$ cat config.mk
export PLATFORM = ihp-sg13g2
export DESIGN_NAME = seg7_scan_driver
export DESIGN_NICKNAME = d
export VERILOG_FILES = /design/src/rtl/seg7_scan_driver.sv
export SDC_FILE = /design/constraint.sdc
export NUM_CORES = 1
export LEC_CHECK = 0
export BUFFER_PORTS_ARGS = -buffer_cell sg13g2_buf_4
export CAP_MARGIN = 0
export CORE_AREA = 20 20 146 149
export DETAILED_ROUTE_END_ITERATION = 10
export DIE_AREA = 0 0 166 169
export GPL_TIMING_DRIVEN = 0
export PLACE_DENSITY = 0.6
export SYNTH_ARGS = -nofsm -noshare
export SYNTH_HDL_FRONTEND = slang
export SYNTH_SLANG_ARGS = --single-unit
$ cat constraint.sdc
create_clock -name clk -period 3 [get_ports clk]
set_input_delay 0.45 -clock clk [delete_from_list [all_inputs] [get_ports clk]]
set_output_delay 0.45 -clock clk [all_outputs]
set_load 0.03 [all_outputs]
$ cat src/rtl/seg7_scan_driver.sv
// seg7_scan_driver
//   Time-multiplexed 4-digit seven-segment driver for the century-clock year
//   display (common-anode, active-low anodes and segments). The BCD digits are
//   captured into a shadow register on load and promoted to the active
//   register only at the frame boundary, so one frame never mixes old and new
//   digits. Each digit slot starts with a short all-off gap to avoid ghosting.
//
// Ports
//   clk         system clock
//   rst         synchronous active-high reset
//   digit3..0   thousands, hundreds, tens, units (BCD)
//   load        one-cycle strobe, captures digit3..0 into the shadow register
//   lz_blank    leading-zero blanking enable, latched at the frame boundary
//   an[3:0]     anode enables, active-low; an[k] selects digit k
//   seg[6:0]    segments {g,f,e,d,c,b,a}, active-low
//   frame_sync  one-cycle pulse after the scan wraps from slot 3 to slot 0
//
// Slot index state machine
//   state | meaning
//   SLOT0 | scanning digit0 (units), an[0] driven
//   SLOT1 | scanning digit1 (tens), an[1] driven
//   SLOT2 | scanning digit2 (hundreds), an[2] driven
//   SLOT3 | scanning digit3 (thousands), an[3] driven

module seg7_scan_driver #(
    parameter int REFRESH_DIV  = 50000,
    parameter int GHOST_CYCLES = 500
) (
    input  logic       clk,
    input  logic       rst,
    input  logic [3:0] digit3,
    input  logic [3:0] digit2,
    input  logic [3:0] digit1,
    input  logic [3:0] digit0,
    input  logic       load,
    input  logic       lz_blank,
    output logic [3:0] an,
    output logic [6:0] seg,
    output logic       frame_sync
);

    localparam int PW = (REFRESH_DIV > 1) ? $clog2(REFRESH_DIV) : 1;
    localparam logic [PW-1:0] PRESC_LAST = PW'(REFRESH_DIV - 1);
    localparam logic [PW-1:0] GHOST_END  = PW'(GHOST_CYCLES);
    localparam bit            HAS_GHOST  = (GHOST_CYCLES > 0);

    localparam logic [1:0] SLOT0 = 2'd0;
    localparam logic [1:0] SLOT1 = 2'd1;
    localparam logic [1:0] SLOT2 = 2'd2;
    localparam logic [1:0] SLOT3 = 2'd3;

    localparam logic [6:0] SEG_BLANK = 7'b1111111;

    logic [PW-1:0] prescaler;
    logic [1:0]    slot;
    logic [1:0]    slot_next;
    logic [15:0]   shadow;
    logic [15:0]   active;
    logic [15:0]   load_word;
    logic          lz_active;
    logic          slot_wrap;
    logic          frame_wrap;
    logic          ghost;
    logic          blank3;
    logic          blank2;
    logic          blank1;
    logic [3:0]    cur_code;
    logic          cur_blank;
    logic [3:0]    an_next;
    logic [6:0]    seg_next;

    function automatic logic [6:0] seg_encode(input logic [3:0] code);
        logic [6:0] s;
        case (code)
            4'd0:    s = 7'b1000000;
            4'd1:    s = 7'b1111001;
            4'd2:    s = 7'b0100100;
            4'd3:    s = 7'b0110000;
            4'd4:    s = 7'b0011001;
            4'd5:    s = 7'b0010010;
            4'd6:    s = 7'b0000010;
            4'd7:    s = 7'b1111000;
            4'd8:    s = 7'b0000000;
            4'd9:    s = 7'b0010000;
            4'd15:   s = 7'b0111111;
            default: s = SEG_BLANK;
        endcase
        return s;
    endfunction

    assign load_word  = {digit3, digit2, digit1, digit0};
    assign slot_wrap  = (prescaler == PRESC_LAST);
    assign frame_wrap = slot_wrap && (slot == SLOT3);
    assign ghost      = HAS_GHOST && (prescaler < GHOST_END);

    // Blanking cascades downward from the thousands digit; units always shows.
    assign blank3 = lz_active && (active[15:12] == 4'd0);
    assign blank2 = blank3 && (active[11:8] == 4'd0);
    assign blank1 = blank2 && (active[7:4] == 4'd0);

    always_comb begin
        slot_next = SLOT0;
        case (slot)
            SLOT0:   slot_next = SLOT1;
            SLOT1:   slot_next = SLOT2;
            SLOT2:   slot_next = SLOT3;
            default: slot_next = SLOT0;
        endcase
    end

    always_comb begin
        cur_code  = active[3:0];
        cur_blank = 1'b0;
        an_next   = 4'b1110;
        case (slot)
            SLOT0: begin
                cur_code  = active[3:0];
                cur_blank = 1'b0;
                an_next   = 4'b1110;
            end
            SLOT1: begin
                cur_code  = active[7:4];
                cur_blank = blank1;
                an_next   = 4'b1101;
            end
            SLOT2: begin
                cur_code  = active[11:8];
                cur_blank = blank2;
                an_next   = 4'b1011;
            end
            default: begin
                cur_code  = active[15:12];
                cur_blank = blank3;
                an_next   = 4'b0111;
            end
        endcase
        seg_next = seg_encode(cur_code);
        if (cur_blank) begin
            seg_next = SEG_BLANK;
        end
        if (ghost) begin
            an_next  = 4'b1111;
            seg_next = SEG_BLANK;
        end
    end

    always_ff @(posedge clk) begin
        if (rst) begin
            prescaler  <= '0;
            slot       <= SLOT0;
            shadow     <= '0;
            active     <= '0;
            lz_active  <= 1'b0;
            an         <= 4'b1111;
            seg        <= SEG_BLANK;
            frame_sync <= 1'b0;
        end else begin
            prescaler <= slot_wrap ? '0 : prescaler + 1'b1;
            if (slot_wrap) begin
                slot <= slot_next;
            end
            if (load) begin
                shadow <= load_word;
            end
            // A load coinciding with the frame wrap bypasses the shadow so the
            // new digits appear from slot 0 of the frame that starts now.
            if (frame_wrap) begin
                active    <= load ? load_word : shadow;
                lz_active <= lz_blank;
            end
            an         <= an_next;
            seg        <= seg_next;
            frame_sync <= frame_wrap;
        end
    end

endmodule

$ cat ihp-sg13g2_excerpts/config.mk
# Excerpt of ihp-sg13g2/config.mk
# A value set with ?= is a default, which the design's own settings replace.
export DONT_USE_CELLS += \
sg13g2_lgcp_1 \
sg13g2_sighold \
sg13g2_slgcp_1 \
sg13g2_dfrbp_2
export IO_PLACER_V ?= Metal2
export IO_PLACER_H ?= Metal3
export MIN_ROUTING_LAYER    ?= Metal2
export MAX_ROUTING_LAYER    ?= Metal5
$ cat ihp-sg13g2_excerpts/tech.lef
# Excerpt of ihp-sg13g2/lef/sg13g2_tech.lef
LAYER Metal1
  TYPE ROUTING ;
  DIRECTION HORIZONTAL ;
  PITCH 0.42 ;
  WIDTH 0.16 ;
END Metal1
LAYER Metal2
  TYPE ROUTING ;
  DIRECTION VERTICAL ;
  PITCH 0.48 ;
  WIDTH 0.20 ;
END Metal2
LAYER Metal3
  TYPE ROUTING ;
  DIRECTION HORIZONTAL ;
  PITCH 0.42 ;
  WIDTH 0.20 ;
END Metal3
LAYER Metal4
  TYPE ROUTING ;
  DIRECTION VERTICAL ;
  PITCH 0.48 ;
  WIDTH 0.20 ;
END Metal4
LAYER Metal5
  TYPE ROUTING ;
  DIRECTION HORIZONTAL ;
  PITCH 0.42 ;
  WIDTH 0.20 ;
END Metal5
# Excerpt of ihp-sg13g2/lef/sg13g2_stdcell.lef
SITE CoreSite
  CLASS CORE ;
  SIZE 0.48 BY 3.78 ;
END CoreSite
$ cat ihp-sg13g2_excerpts/setRC.tcl
# Excerpt of ihp-sg13g2/setRC.tcl
# Resistance in kohm and capacitance in pF, per um of wire. Final timing uses extracted values instead.
set_layer_rc -layer Metal2 -resistance 2.53519E-03 -capacitance 1.69121E-04
set_layer_rc -layer Metal3 -resistance 1.54329E-03 -capacitance 1.82832E-04
set_layer_rc -layer Metal4 -resistance 6.31424E-04 -capacitance 1.66454E-04
set_layer_rc -layer Metal5 -resistance 6.84051E-04 -capacitance 8.57431E-05
set_wire_rc -signal -resistance 2.07259E-03 -capacitance 1.73072E-04
set_wire_rc -clock -resistance 2.48603E-03 -capacitance 1.44812E-04
$ cat ihp-sg13g2_excerpts/cells.lib
/* Parts of the Liberty data used for synthesis and timing (excerpt, values as in the source). It
   holds, for a selection of cell families, the type with the most instances after synthesis of run
   1. Some cells of the worst setup path after layout of run 1 are included. Some of that path's
   arcs have their delay table, in full. Further tables are examples, with their first few index
   points only. Other cells, attributes and tables are omitted. */
/* ihp-sg13g2/lib/sg13g2_stdcell_typ_1p20V_25C.lib */
library (sg13g2_stdcell_typ_1p20V_25C) {
  delay_model : table_lookup;
  capacitive_load_unit (1,pf);
  leakage_power_unit : "1pW";
  time_unit : "1ns";
  voltage_unit : "1V";
  nom_temperature : 25;
  nom_voltage : 1.2;
  operating_conditions (sg13g2_stdcell_typ_1p20V_25C) {
    process : 1;
    temperature : 25;
    voltage : 1.2;
  }
  power_lut_template (POWER_7x7ds1) {
    variable_1 : input_transition_time;
    variable_2 : total_output_net_capacitance;
  }
  lu_table_template (TIMING_DELAY_7x7ds1) {
    variable_1 : input_net_transition;
    variable_2 : total_output_net_capacitance;
  }
  power_lut_template (passive_POWER_7x1ds1) {
    variable_1 : input_transition_time;
  }
  cell (sg13g2_a21oi_1) {
    area : 9.072;
    cell_leakage_power : 114.477;
    pin (Y) {
      direction : "output";
      function : "!((A1*A2)+B1)";
      internal_power () {
        related_pin : "B1";
        rise_power (POWER_7x7ds1) {
          index_1 ("0.0186, 0.0966, 0.174");
          index_2 ("0.001, 0.0234");
          values ( \
            "0.00220478, 0.00264468", \
            "0.00214634, 0.00240001", \
            "0.00229774, 0.00232475" \
          );
        }
      }
    }
    pin (A1) {
      direction : "input";
      capacitance : 0.00301392;
      rise_capacitance : 0.00298592;
      fall_capacitance : 0.00304192;
    }
    pin (A2) {
      direction : "input";
      capacitance : 0.00304949;
      rise_capacitance : 0.00309582;
      fall_capacitance : 0.00300316;
    }
    pin (B1) {
      direction : "input";
      capacitance : 0.00287829;
      rise_capacitance : 0.0029488;
      fall_capacitance : 0.00280779;
    }
  }
  cell (sg13g2_and2_1) {
    area : 9.072;
    pin (X) {
      direction : "output";
      function : "(A*B)";
      timing () {
        related_pin : "B";
        timing_sense : positive_unate;
        timing_type : combinational;
        cell_rise (TIMING_DELAY_7x7ds1) {
          index_1 ("0.0186, 0.0966, 0.174, 0.3294, 0.6408, 1.263, 2.5074");
          index_2 ("0.001, 0.0234, 0.039, 0.0648, 0.108, 0.18, 0.3");
          values ( \
            "0.0708644, 0.139707, 0.183297, 0.254913, 0.374553, 0.573992, 0.906072", \
            "0.101782, 0.171414, 0.21506, 0.286705, 0.406499, 0.60576, 0.938076", \
            "0.12286, 0.19369, 0.237393, 0.309169, 0.428788, 0.628273, 0.960245", \
            "0.153264, 0.226618, 0.270243, 0.341977, 0.461873, 0.661303, 0.993491", \
            "0.194895, 0.275986, 0.319144, 0.390797, 0.510158, 0.709518, 1.04161", \
            "0.249501, 0.343695, 0.388548, 0.460117, 0.57928, 0.778562, 1.11102", \
            "0.321032, 0.436225, 0.485923, 0.559083, 0.679413, 0.879465, 1.2122" \
          );
        }
      }
    }
    pin (A) {
      direction : "input";
      capacitance : 0.00254256;
      rise_capacitance : 0.00254437;
      fall_capacitance : 0.00254074;
    }
    pin (B) {
      direction : "input";
      capacitance : 0.00253612;
      rise_capacitance : 0.0025895;
      fall_capacitance : 0.00248274;
    }
  }
  cell (sg13g2_buf_1) {
    area : 7.2576;
    pin (X) {
      direction : "output";
      function : "A";
      timing () {
        related_pin : "A";
        timing_sense : positive_unate;
        timing_type : combinational;
        cell_fall (TIMING_DELAY_7x7ds1) {
          index_1 ("0.0186, 0.0966, 0.174, 0.3294, 0.6408, 1.263, 2.5074");
          index_2 ("0.001, 0.0234, 0.039, 0.0648, 0.108, 0.18, 0.3");
          values ( \
            "0.0526983, 0.107891, 0.142774, 0.200168, 0.296146, 0.455843, 0.722237", \
            "0.0854813, 0.142136, 0.177085, 0.234525, 0.330515, 0.491617, 0.756459", \
            "0.105421, 0.163464, 0.198522, 0.256115, 0.352066, 0.511884, 0.778005", \
            "0.132725, 0.194589, 0.229552, 0.287209, 0.383192, 0.54323, 0.809102", \
            "0.16867, 0.237272, 0.27227, 0.32979, 0.425438, 0.585066, 0.851331", \
            "0.212305, 0.292907, 0.329177, 0.387075, 0.482603, 0.641712, 0.908017", \
            "0.262584, 0.362418, 0.402889, 0.463657, 0.559591, 0.719389, 0.985341" \
          );
        }
      }
    }
    pin (A) {
      direction : "input";
      capacitance : 0.00226339;
      rise_capacitance : 0.00229273;
      fall_capacitance : 0.00223405;
    }
  }
  cell (sg13g2_dfrbpq_1) {
    area : 48.9888;
    cell_leakage_power : 510.516;
    pin (Q) {
      direction : "output";
      function : "IQ";
    }
    pin (CLK) {
      direction : "input";
      capacitance : 0.00276968;
      rise_capacitance : 0.00296935;
      fall_capacitance : 0.00253673;
      internal_power () {
        rise_power (passive_POWER_7x1ds1) {
          index_1 ("0.0186, 0.0966");
          values ( \
            "0.0110468, 0.0106605" \
          );
        }
      }
    }
    pin (D) {
      direction : "input";
      capacitance : 0.00141962;
      rise_capacitance : 0.00140953;
      fall_capacitance : 0.00142972;
    }
    pin (RESET_B) {
      direction : "input";
      capacitance : 0.00508666;
      rise_capacitance : 0.00509659;
      fall_capacitance : 0.00507838;
    }
    ff (IQ,IQN) {
      clear : "RESET_B'";
      clocked_on : "CLK";
      next_state : "D";
    }
  }
  cell (sg13g2_inv_1) {
    area : 5.4432;
    cell_leakage_power : 63.0032;
    pin (Y) {
      direction : "output";
      function : "!(A)";
    }
    pin (A) {
      direction : "input";
      capacitance : 0.00286745;
      rise_capacitance : 0.0029192;
      fall_capacitance : 0.00281571;
    }
  }
  cell (sg13g2_nand2_1) {
    area : 7.2576;
    cell_leakage_power : 81.2456;
    pin (Y) {
      direction : "output";
      function : "!(A*B)";
    }
    pin (A) {
      direction : "input";
      capacitance : 0.00288593;
      rise_capacitance : 0.00292764;
      fall_capacitance : 0.00284422;
    }
    pin (B) {
      direction : "input";
      capacitance : 0.00297812;
      rise_capacitance : 0.00309603;
      fall_capacitance : 0.0028602;
    }
  }
  cell (sg13g2_nand4_1) {
    area : 10.8864;
    pin (Y) {
      direction : "output";
      function : "!(A*B*C*D)";
      timing () {
        related_pin : "A";
        timing_sense : negative_unate;
        timing_type : combinational;
        cell_fall (TIMING_DELAY_7x7ds1) {
          index_1 ("0.0186, 0.0966, 0.174, 0.3294, 0.6408, 1.263, 2.5074");
          index_2 ("0.001, 0.0234, 0.039, 0.0648, 0.108, 0.18, 0.3");
          values ( \
            "0.0571422, 0.23621, 0.358715, 0.560983, 0.899797, 1.46363, 2.40448", \
            "0.0832838, 0.269501, 0.392465, 0.595222, 0.934148, 1.49842, 2.43911", \
            "0.101703, 0.302745, 0.426483, 0.629321, 0.968394, 1.53301, 2.47339", \
            "0.128065, 0.362824, 0.492718, 0.69756, 1.03638, 1.60097, 2.54196", \
            "0.166688, 0.458366, 0.607765, 0.829731, 1.17673, 1.74079, 2.68016", \
            "0.222943, 0.598115, 0.783269, 1.04512, 1.43144, 2.02012, 2.9652", \
            "0.306275, 0.798252, 1.03454, 1.36326, 1.83016, 2.50546, 3.51282" \
          );
        }
      }
    }
    pin (A) {
      direction : "input";
      capacitance : 0.00287103;
      rise_capacitance : 0.00290247;
      fall_capacitance : 0.00283958;
    }
    pin (B) {
      direction : "input";
      capacitance : 0.00301034;
      rise_capacitance : 0.00310698;
      fall_capacitance : 0.00291369;
    }
    pin (C) {
      direction : "input";
      capacitance : 0.00302907;
      rise_capacitance : 0.00313842;
      fall_capacitance : 0.00291972;
    }
    pin (D) {
      direction : "input";
      capacitance : 0.00299934;
      rise_capacitance : 0.00312127;
      fall_capacitance : 0.00287742;
    }
  }
  cell (sg13g2_nor2_1) {
    area : 7.2576;
    cell_leakage_power : 82.9235;
    pin (Y) {
      direction : "output";
      function : "!(A+B)";
    }
    pin (A) {
      direction : "input";
      capacitance : 0.00304068;
      rise_capacitance : 0.00301218;
      fall_capacitance : 0.00306918;
    }
    pin (B) {
      direction : "input";
      capacitance : 0.00291906;
      rise_capacitance : 0.00299277;
      fall_capacitance : 0.00284534;
    }
  }
}
# The excerpt's cells in the synthesized netlist of run 1
[synth_cells_by_type]
columns = ["cell", "n", "total_area_um2"]
rows = [
  ["dfrbpq_1", 63, 3086.3],
  ["a21oi_1", 41, 372.0],
  ["nand2_1", 27, 196.0],
  ["nor2_1", 25, 181.4],
  ["inv_1", 14, 76.2],
  ["and2_1", 11, 99.8],
  ["buf_1", 8, 58.1],
  ["nand4_1", 6, 65.3],
  ["other types (22)", 96, 1259.2],
  ["all cells", 291, 5394.2],
]

# Worst setup path after layout of run 1, arc by arc
# Extracted parasitics: loads include the wires, and delays are computed at the effective capacitance, not at the whole load.
[layout_path_start]
path_kind = "register to register"
launch_clock_arrival_ns = 0.3251
[layout_arcs]
columns = ["cell", "pins", "edge_in_out", "input_wire_delay_ns", "input_transition_ns", "fanout", "output_load_pF", "cell_delay_ns", "out_arrival_ns"]
rows = [
  ["dfrbpq_1", "CLK to Q", "rise to rise", 0.0000, 0.0314, 2, 0.0219, 0.2233, 0.5484],
  ["buf_8", "A to X", "rise to rise", 0.0001, 0.0959, 3, 0.0131, 0.0981, 0.6466],
  ["buf_1", "A to X", "rise to rise", 0.0001, 0.0237, 8, 0.0648, 0.2325, 0.8793],
  ["and2_1", "B to X", "rise to rise", 0.0006, 0.2677, 3, 0.0123, 0.1775, 1.0574],
  ["nand4_1", "A to Y", "rise to fall", 0.0001, 0.0650, 1, 0.0049, 0.1044, 1.1619],
  ["buf_4", "A to X", "fall to fall", 0.0000, 0.0952, 2, 0.0117, 0.1067, 1.2687],
  ["buf_1", "A to X", "fall to fall", 0.0001, 0.0264, 8, 0.0366, 0.1403, 1.4090],
  ["buf_4", "A to X", "fall to fall", 0.0004, 0.1185, 3, 0.0163, 0.1176, 1.5271],
  ["buf_1", "A to X", "fall to fall", 0.0001, 0.0304, 8, 0.0355, 0.1397, 1.6669],
  ["a21oi_1", "A2 to Y", "fall to rise", 0.0007, 0.1152, 1, 0.0044, 0.1081, 1.7757],
  ["a21oi_1", "B1 to Y", "rise to fall", 0.0000, 0.0696, 1, 0.0021, 0.0399, 1.8157],
]
[layout_path_end]
t_arrival_ns = 1.8157
required_ns = 3.2066
setup_slack_ns = 1.3908

==> results of run 1 <==
[worst max path at each step]
| stage | startpoint | endpoint | slack, ns |
|---|---|---|---|
| finish | slot[0]$_SDFFE_PP0P_ | active[3]$_SDFFE_PP0P_ | 1.39 |
| global route | slot[0]$_SDFFE_PP0P_ | active[3]$_SDFFE_PP0P_ | 1.27 |
| CTS | slot[0]$_SDFFE_PP0P_ | active[3]$_SDFFE_PP0P_ | 1.38 |
| detailed placement | slot[0]$_SDFFE_PP0P_ | active[3]$_SDFFE_PP0P_ | 1.39 |
| global placement | load | active[4]$_SDFFE_PP0P_ | 1.69 |
| floorplan | load | active[10]$_SDFFE_PP0P_ | 1.85 |
[synth_stat cells, types with 7 or more instances]
| master | n | area [sq um] |
|---|---|---|
| buf_1 | 8 | 58.1 |
| dfrbpq_1 | 63 | 3090 |
| mux2_1 | 7 | 127 |
| and2_1 | 11 | 99.8 |
| nand2b_1 | 19 | 172 |
| nor2_1 | 25 | 181 |
| xor2_1 | 12 | 174 |
| a21oi_1 | 41 | 372 |
| inv_1 | 14 | 76.2 |
| nand3_1 | 11 | 99.8 |
| nand2_1 | 27 | 196 |
| xnor2_1 | 7 | 102 |
[logic make-up (layout without fill, tap and decap cells)]
group	Yosys count	in the layout	share of synthesized area
buffers and inverters	30	92	0.0478
other	1	63	0.00135
multiplexers	11	11	0.0518
AO/OA/AOI/OAI	48	48	0.0821
flip-flops	63	63	0.572
XOR/XNOR	19	19	0.0511
AND/OR/NAND/NOR	119	119	0.194
[cell usage in the layout, fill, tap and decap left out, types with 2 or more instances in the layout]
master	netlist	layout
nand2_1	27	27
buf_4	4	35
buf_1	8	22
and2_1	11	11
nand2b_1	19	19
tiehi	1	63
nand3b_1	2	2
mux4_1	4	4
buf_2	2	2
o21ai_1	5	5
nor2b_1	4	4
buf_8	2	18
nor4_1	4	4
xor2_1	12	12
inv_1	14	15
a21oi_1	41	41
nor2_1	25	25
mux2_1	7	7
or2_1	3	3
nand4_1	6	6
and4_1	3	3
dfrbpq_1	63	63
nand3_1	11	11
xnor2_1	7	7
[cell type report]
| class | instances | share of cell area |
|---|---|---|
| Buffer | 16 | 0.0268 |
| Timing Repair Buffer | 44 | 0.0792 |
| Clock inverter | 1 | 0.000803 |
| Tie cell | 63 | 0.0675 |
| Multi-Input combinational cell | 197 | 0.301 |
| Inverter | 14 | 0.0112 |
| Clock buffer | 17 | 0.0578 |
| Sequential cell | 63 | 0.455 |
[power breakdown]
group	switching [mW]	total [mW]	internal [mW]
Sequential	0.00383	1.14	1.13
Combinational	0.0309	0.0586	0.0277
Clock	0.227	0.629	0.402
[registers in the layout, summed over array words and instances (netlist names)]
signal	cells
an	4
frame_sync	1
active	16
seg	7
prescaler	16
lz_active	1
slot	2
shadow	16
[per-stage QoR]
step	hold slack, ns	cell area (sq um)
2_1_floorplan	0.265	5840
3_3_place_gp	0.281	6280
3_5_place_dp	0.281	6380
4_1_cts	0.283	6780
5_1_grt	0.281	6780
6_report	0.288	6780
[worst max-delay path, delay by kind of cell, from the launching register on]
family / cells / cell delay (ns)
buffers and inverters: 6 / 0.84
and+or+nand+nor: 2 / 0.28
DFF: 1 / 0.22
AOI/OAI and AO/OA: 2 / 0.15
[layer usage]
layer,track usage,part of all wire
Metal2,0.107,0.53
Metal3,0.0762,0.47
Metal4,0,0.0084
Metal5,0,0
==> impl_metrics.toml, run 1 <==
[run_status]
status = "finished with violations"
failed_checks = "max-fanout violations"

[floorplanning]
die_area_sq_mm = 0.0281
die_w_um = 166
coreArea_sq_mm = 0.0157
nWellTaps = 0
start_util = 0.344
die_h_um = 169
fp-row-count = 33
io_pins = 32

[detailed_routing]
wl_metal2_um = 4510
viasPerCell = 5.15
vias = 2139
drc = 0
routed_wl_um = 8580
route.metal4.wl_um = 72
avgRoutedWirePerCell_um = 20.7
drt_iter0_markers = 99
ant_nets = 0
wl_metal3_um = 3990
drtPass1Iterations = 4

[cells_and_area]
multiInputGateArea_sq_mm = 0.00204
nets = 436
syn2layout_area_growth_pct = 25.7
register_area_sq_mm = 0.00309
postLayoutCoreUtil = 0.432
final_cells = 415
fillers = 969
drive_above_1_share = 0.140
antenna_cells = 0

[clock_tree]
numCtsBuffers = 17
cts_sinks = 63
cts.path.max_buffers = 2
cts_resized = 0
cts_setup_buffers = 0
clk_pin_slew_ns = 0.03
htreeDepth = 4
hold_buffers = 0
cts_tree = "done"
cts_root_buf = "buf_4"
clkLatencyLatePin_ns = 0.33

[placement]
io_buffers = 30
post-place-ws_ns = 1.39
hpwl_um = 6670
place_congestion = 0.502
dp_cells = 397

[timing]
drv_fanout = 1
finalHoldViolations = 0
fmaxAchievable_mhz = 621
finalCriticalPeriod_ns = 1.61
skew_ns = 0.00377
slew_violations = 0
rsz0062_at_grt = "no"
relSlewSlack = 0.851
setup_tns_ns = 0
max_slew.worst_pin.slew_ns = 0.372
setup-violations-final = 0
finalWorstSetupSlack_ns = 1.39
min_period_over_period = 0.536

[worst_setup_path]
startpoint_type = "register"
cpMostUsedCell = "buf_1"
r2r_start = "slot[0]$_SDFFE_PP0P_"
cpMaxStageDelayCell = "buf_1"
r2r_end = "active[3]$_SDFFE_PP0P_"
path_cells = "buf_8 -> buf_1 -> and2_1 -> nand4_1 -> buf_4 -> buf_1 -> buf_4 -> buf_1 -> a21oi_1 -> a21oi_1"
crit_path_max_fanout = 8
r2r_slack_ns = 1.39
required_ns = 3.21
end_kind = "register"
worstRegToRegCells = 10
path_class = "reg -> reg"
worst_ep_arrival_time_ns = 1.82
slowest_delay_ns = 0.23

[global_route]
grt_overflow = 0
grt_pass1_vias = 2353
antenna_found_initial = 0
grt_pass1_wl_um = 14200
grt_max_degree = 17
track_usage = 0.0448

[synth]
ys_warn_count = 1
synth.distinct_cells = 30
syn-cell-area_sq_mm = 0.00539
synth_seq_cells = 63
postSynthCellCount = 291
ys.flop_type = "dfrbpq_1"
avgSynthCellArea_sq_um = 18.5
ys_seq_area_frac = 0.572

[power]
finalPower_mw = 1.82
leakagePower_nw = 587
power_density_mw_per_mm2 = 269
peakVddDrop_v = 0.00429

[job]
drv_cap = 0

[min_path]
holdPathEnd = "active[3]$_SDFFE_PP0P_"
hp-class = "reg -> reg"
holdPathStages = 2
min_from = "active[3]$_SDFFE_PP0P_"
(Power assumes the default switching activity.)
==> run 2, diff against run 1 <==
Settings changed: PLACE_DENSITY 0.6 to 0.62.
Clock period 3 ns to 1.4 ns, I/O delays scaled along.
==> impl_metrics.toml, run 2 (synthesis gave the netlist of run 1 again) <==
[timing]
relSlewSlack = 0.915
skew_ns = 0.00292
drv_fanout = 1
min_period_over_period = 0.961
setup-violations-final = 0
setup_tns_ns = 0
finalHoldViolations = 0
max_slew.worst_pin.slew_ns = 0.214
slew_violations = 0
finalCriticalPeriod_ns = 1.35
fin_hold_ws_ns = 0.0469
fmaxAchievable_mhz = 743

[worst_setup_path]
path_cells = "or4_1 -> nor3_2 -> nand4_1 -> buf_4 -> buf_4 -> buf_4 -> buf_4 -> a21oi_1 -> a21oi_1"
end_kind = "register"
worstRegToRegCells = 9
critPathBufInv = 4
r2r_start = "prescaler[11]$_SDFF_PP0_"
startpoint_type = "register"
required_ns = 1.61
r2r_slack_ns = 0.05
crit_path_max_fanout = 8
cpMostUsedCell = "buf_4"
path_class = "reg -> reg"
cpMaxStageDelayCell = "or4_1"
r2r_end = "active[1]$_SDFFE_PP0P_"
cp_num_cells = 9
worst_ep_arrival_time_ns = 1.56
slowest_delay_ns = 0.24
path_delay_family = "simple AND/OR/NAND/NOR gates"

[min_path]
holdPathStages = 2
hp-class = "in -> reg"
min_from = "rst"
holdPathEnd = "shadow[11]$_SDFF_PP0_"

[power]
switching_share = 0.143
peakVddDrop_v = 0.00491
netSwitchingPower_mw = 0.557
seq_power_share = 0.624
internal-power_mw = 3.35
leakagePower_nw = 587
power_density_mw_per_mm2 = 569
comb_power_share = 0.032
clkPwrFrac = 0.344

[clock_tree]
numCtsBuffers = 17
clkLatencyLatePin_ns = 0.33
htreeDepth = 4
cts_root_buf = "buf_4"
cts_tree = "done"
cts_sinks = 63
cts.path.max_buffers = 2
clk_pin_slew_ns = 0.03

[floorplanning]
die_w_um = 166
start_util = 0.344
nWellTaps = 0
io_pins = 32
die_h_um = 169
fp-row-count = 33
die_area_sq_mm = 0.0281
coreArea_sq_mm = 0.0157

[detailed_routing]
ant_nets = 0
drtPass1Iterations = 4
drt_iter0_markers = 93
drc = 0
vias = 2169
routed_wl_um = 8470
viasPerCell = 5.20
avgRoutedWirePerCell_um = 20.3

[global_route]
grt_max_degree = 17
antenna_found_initial = 0
grt_pass1_wl_um = 13900
grt_pass1_vias = 2341
grt_overflow = 0
track_usage = 0.0437

[run_status]
status = "finished with violations"
failed_checks = "max-fanout violations"

[placement]
hpwl_um = 6490
place_congestion = 0.502
io_buffers = 30

[cells_and_area]
top_regs = "active: 16 flops, prescaler: 16 flops, shadow: 16 flops"
final_common_cell = "tiehi"
nets = 438
layout_common_cells = "tiehi (63), dfrbpq_1 (60), a21oi_1 (40), buf_4 (39), nand2_1 (26)"
drive_above_1_share = 0.175
antenna_cells = 0
syn2layout_area_growth_pct = 27.2
postLayoutCoreUtil = 0.438

[job]
drv_cap = 0
run 2: cell count changes in the layout (fill, tap and decap cells not counted), sizes merged:
cell  change
buf       +2
run 2: cell type report:
cell class,instances,area (sq um)
tie cells,63,457
inverters,14,76.2
repair buffers,46,593
fillers,945,8820
clock inverters,1,5.44
multi-input cells,197,2060
plain buffers,16,191
flip-flops and latches,63,3090
clock buffers,17,392
run 2: power by group through the flow:
stage	sequential (mW)	combinational [mW]	clock [mW]
finish	2.44	0.126	1.34
global route	2.44	0.144	1.45
CTS	2.43	0.127	1.38
detailed placement	2.46	0.125	0
global placement	2.46	0.118	0
floorplan	2.45	0.0746	0
run 2: worst max-delay path by stage:
| stage | startpoint | to |
|---|---|---|
| after floorplan | prescaler[0]$_SDFF_PP0_ | prescaler[15]$_SDFF_PP0_ |
| after global placement | prescaler[10]$_SDFF_PP0_ | active[6]$_SDFFE_PP0P_ |
| after detailed placement | slot[0]$_SDFFE_PP0P_ | active[4]$_SDFFE_PP0P_ |
| after CTS | slot[0]$_SDFFE_PP0P_ | seg[3]$_SDFF_PP1_ |
| after global routing | prescaler[11]$_SDFF_PP0_ | active[3]$_SDFFE_PP0P_ |
| final | prescaler[11]$_SDFF_PP0_ | active[1]$_SDFFE_PP0P_ |
run 2: what timing repair did:
| item | 4_1_cts | 5_1_grt |
|---|---|---|
| setup endpoints to repair | 28 | 26 |
| setup buffers | 1 | 1 |
| gates resized for setup | 9 | 10 |
| endpoints found under the hold margin | 0 | 0 |
| hold buffers | 0 | 0 |
| pin swaps | 1 | 2 |
| cloned | 0 | 0 |
run 2: worst register-to-register path, stage delays in order, from the launching register on:
cell and delay (ns):
dfrbpq_1 0.21, or4_1 0.24, nor3_2 0.12, nand4_1 0.16, buf_4 0.11, buf_4 0.09, buf_4 0.08, buf_4 0.09
a21oi_1 0.08, a21oi_1 0.04
run 2: layer usage:
metal	track usage	routed length, um
Metal2	0.106	4460
Metal3	0.0726	3930
Metal4	0	89
Metal5	0	0
run 2: per-stage QoR:
step / worst slack [ns] / area, sq um / cells / power, mW
after floorplan: 0.268 / 5840 / 353 / 2.53
after global placement: 0.0938 / 6280 / 383 / 2.57
after detailed placement: -0.233 / 6380 / 397 / 2.58
after CTS: 0.0136 / 6810 / 416 / 3.94
after global routing: -0.0376 / 6860 / 417 / 4.03
final: 0.0545 / 6860 / 417 / 3.90
==> run 3, diff against run 2 <==
Settings changed: CORE_AREA 20 20 146 149 to 20 20 131 134, CTS_BUF_LIST set to sg13g2_buf_4 sg13g2_buf_8, DIE_AREA 0 0 166 169 to 0 0 151 154, PLACE_DENSITY 0.62 to 0.75, RECOVER_POWER set to 50.
==> impl_metrics.toml, run 3 (synthesis gave the netlist of run 1 again) <==
[cells_and_area]
register_area_sq_mm = 0.00310
layout_common_cells = "tiehi (63), dfrbpq_1 (58), a21oi_1 (41), buf_1 (34), nand2_1 (26)"
multiInputGateArea_sq_mm = 0.00205
syn2layout_area_growth_pct = 25.6
fillers = 675
top_regs = "active: 16 flops, prescaler: 16 flops, shadow: 16 flops"
stdcell_area_sq_mm = 0.00677
postLayoutCoreUtil = 0.560
final_common_cell = "tiehi"
nets = 441
drive_above_1_share = 0.138
final_cells = 420
antenna_cells = 0

[timing]
slew_violations = 0
finalHoldViolations = 0
fin_hold_ws_ns = 0.0887
fmaxAchievable_mhz = 754
finalCriticalPeriod_ns = 1.33
rsz0062_at_grt = "yes"
skew_ns = 0.00579
drv_fanout = 1
min_period_over_period = 0.947
setup-violations-final = 0
max_slew.worst_pin.slew_ns = 0.217
relSlewSlack = 0.913

[worst_setup_path]
startpoint_type = "register"
crit_path_start = "prescaler[1]$_SDFF_PP0_"
r2r_start = "prescaler[1]$_SDFF_PP0_"
crit_path_max_fanout = 8
path_class = "reg -> reg"
end_kind = "register"
required_ns = 1.61
worst_ep_arrival_time_ns = 1.53

[detailed_routing]
routed_wl_um = 8590
drc = 0
ant_nets = 0
drtPass1Iterations = 4
vias = 2195
viasPerCell = 5.23
drt_iter0_markers = 135
avgRoutedWirePerCell_um = 20.4

[floorplanning]
die_area_sq_mm = 0.0233
start_util = 0.446
io_pins = 32
fp-row-count = 29
die_w_um = 151
coreArea_sq_mm = 0.0121
nWellTaps = 0
die_h_um = 154

[clock_tree]
clkLatencyLatePin_ns = 0.33
cts.path.max_buffers = 2
cts_sinks = 63
htreeDepth = 4
clk_pin_slew_ns = 0.03
numCtsBuffers = 17
cts_root_buf = "buf_4"
cts_tree = "done"

[placement]
placed_area_sq_mm = 0.00638
io_buffers = 30
dp_cells = 397
place_congestion = 0.493
hpwl_um = 6660

[global_route]
grt_max_degree = 17
grt_overflow = 0
antenna_found_initial = 0
grt_pass1_wl_um = 14000
track_usage = 0.0542
grt_pass1_vias = 2295

[job]
drv_cap = 0

[min_path]
hp-class = "in -> reg"
min_from = "digit1[0]"

[run_status]
failed_checks = "max-fanout violations"
status = "finished with violations"

[power]
peakVddDrop_v = 0.00687
finalPower_mw = 3.89
leakagePower_nw = 366
power_density_mw_per_mm2 = 575
run 3: changes by cell type in the layout (fill, tap and decap cells not counted):
cell,change
dfrbpq_1,-2
buf_4,-15
dfrbpq_2,+2
a21oi_2,-1
buf_1,+18
a21oi_1,+1
and2_2,-1
and2_1,+1
run 3: worst paths after layout:
check | endpoint | slack (ns) | cells after the start
worst min register to register | prescaler[0]$_SDFF_PP0_ | 0.29 | 1
worst max-delay path | active[3]$_SDFFE_PP0P_ | 0.07 | 10
worst min-delay path | shadow[4]$_SDFF_PP0_ | 0.09 | 3
worst max register to register | active[3]$_SDFFE_PP0P_ | 0.07 | 10
run 3: cell type report:
class / instances / area share
timing repair buffer: 49 / 0.0747
inverter: 14 / 0.0113
multi-input combinational: 197 / 0.303
tie: 63 / 0.0675
clock buffer: 17 / 0.0579
buffer: 16 / 0.0281
clock inverter: 1 / 0.000804
sequential: 63 / 0.457
run 3: layer usage:
layer | routed length [um] | track usage
Metal5 | 0 | 0
Metal3 | 3680 | 0.0850
Metal2 | 4810 | 0.137
Metal4 | 101 | 0
run 3: metrics by stage:
step	setup TNS [ns]	worst slack, ns
2_1_floorplan	0	0.268
3_3_place_gp	0	0.110
3_5_place_dp	-2.74	-0.227
4_1_cts	0	0.00299
5_1_grt	-0.130	-0.0220
6_report	0	0.0746
run 3: report_power, final:
| group | internal (mW) | switching [mW] |
|---|---|---|
| Clock | 0.861 | 0.470 |
| Sequential | 2.43 | 0.00876 |
| Combinational | 0.0588 | 0.0673 |
| Total | 3.35 | 0.546 |
run 3: what timing repair did:
action | 4_1_cts | 5_1_grt
pin swaps | 2 | 5
hold buffers | 0 | 0
endpoints found under the setup margin | 27 | 24
endpoints found under the hold margin | 0 | 0
setup buffers | 1 | 4
resized for setup | 7 | 10
run 3: worst max-delay path, stage by stage, from the launching register on:
cell and delay (ns):
dfrbpq_2 0.20, and4_1 0.18, buf_8 0.09, and2_1 0.11, nand4_1 0.11, buf_4 0.11
buf_4 0.09, buf_4 0.09, buf_4 0.10, a21oi_1 0.09, a21oi_1 0.05
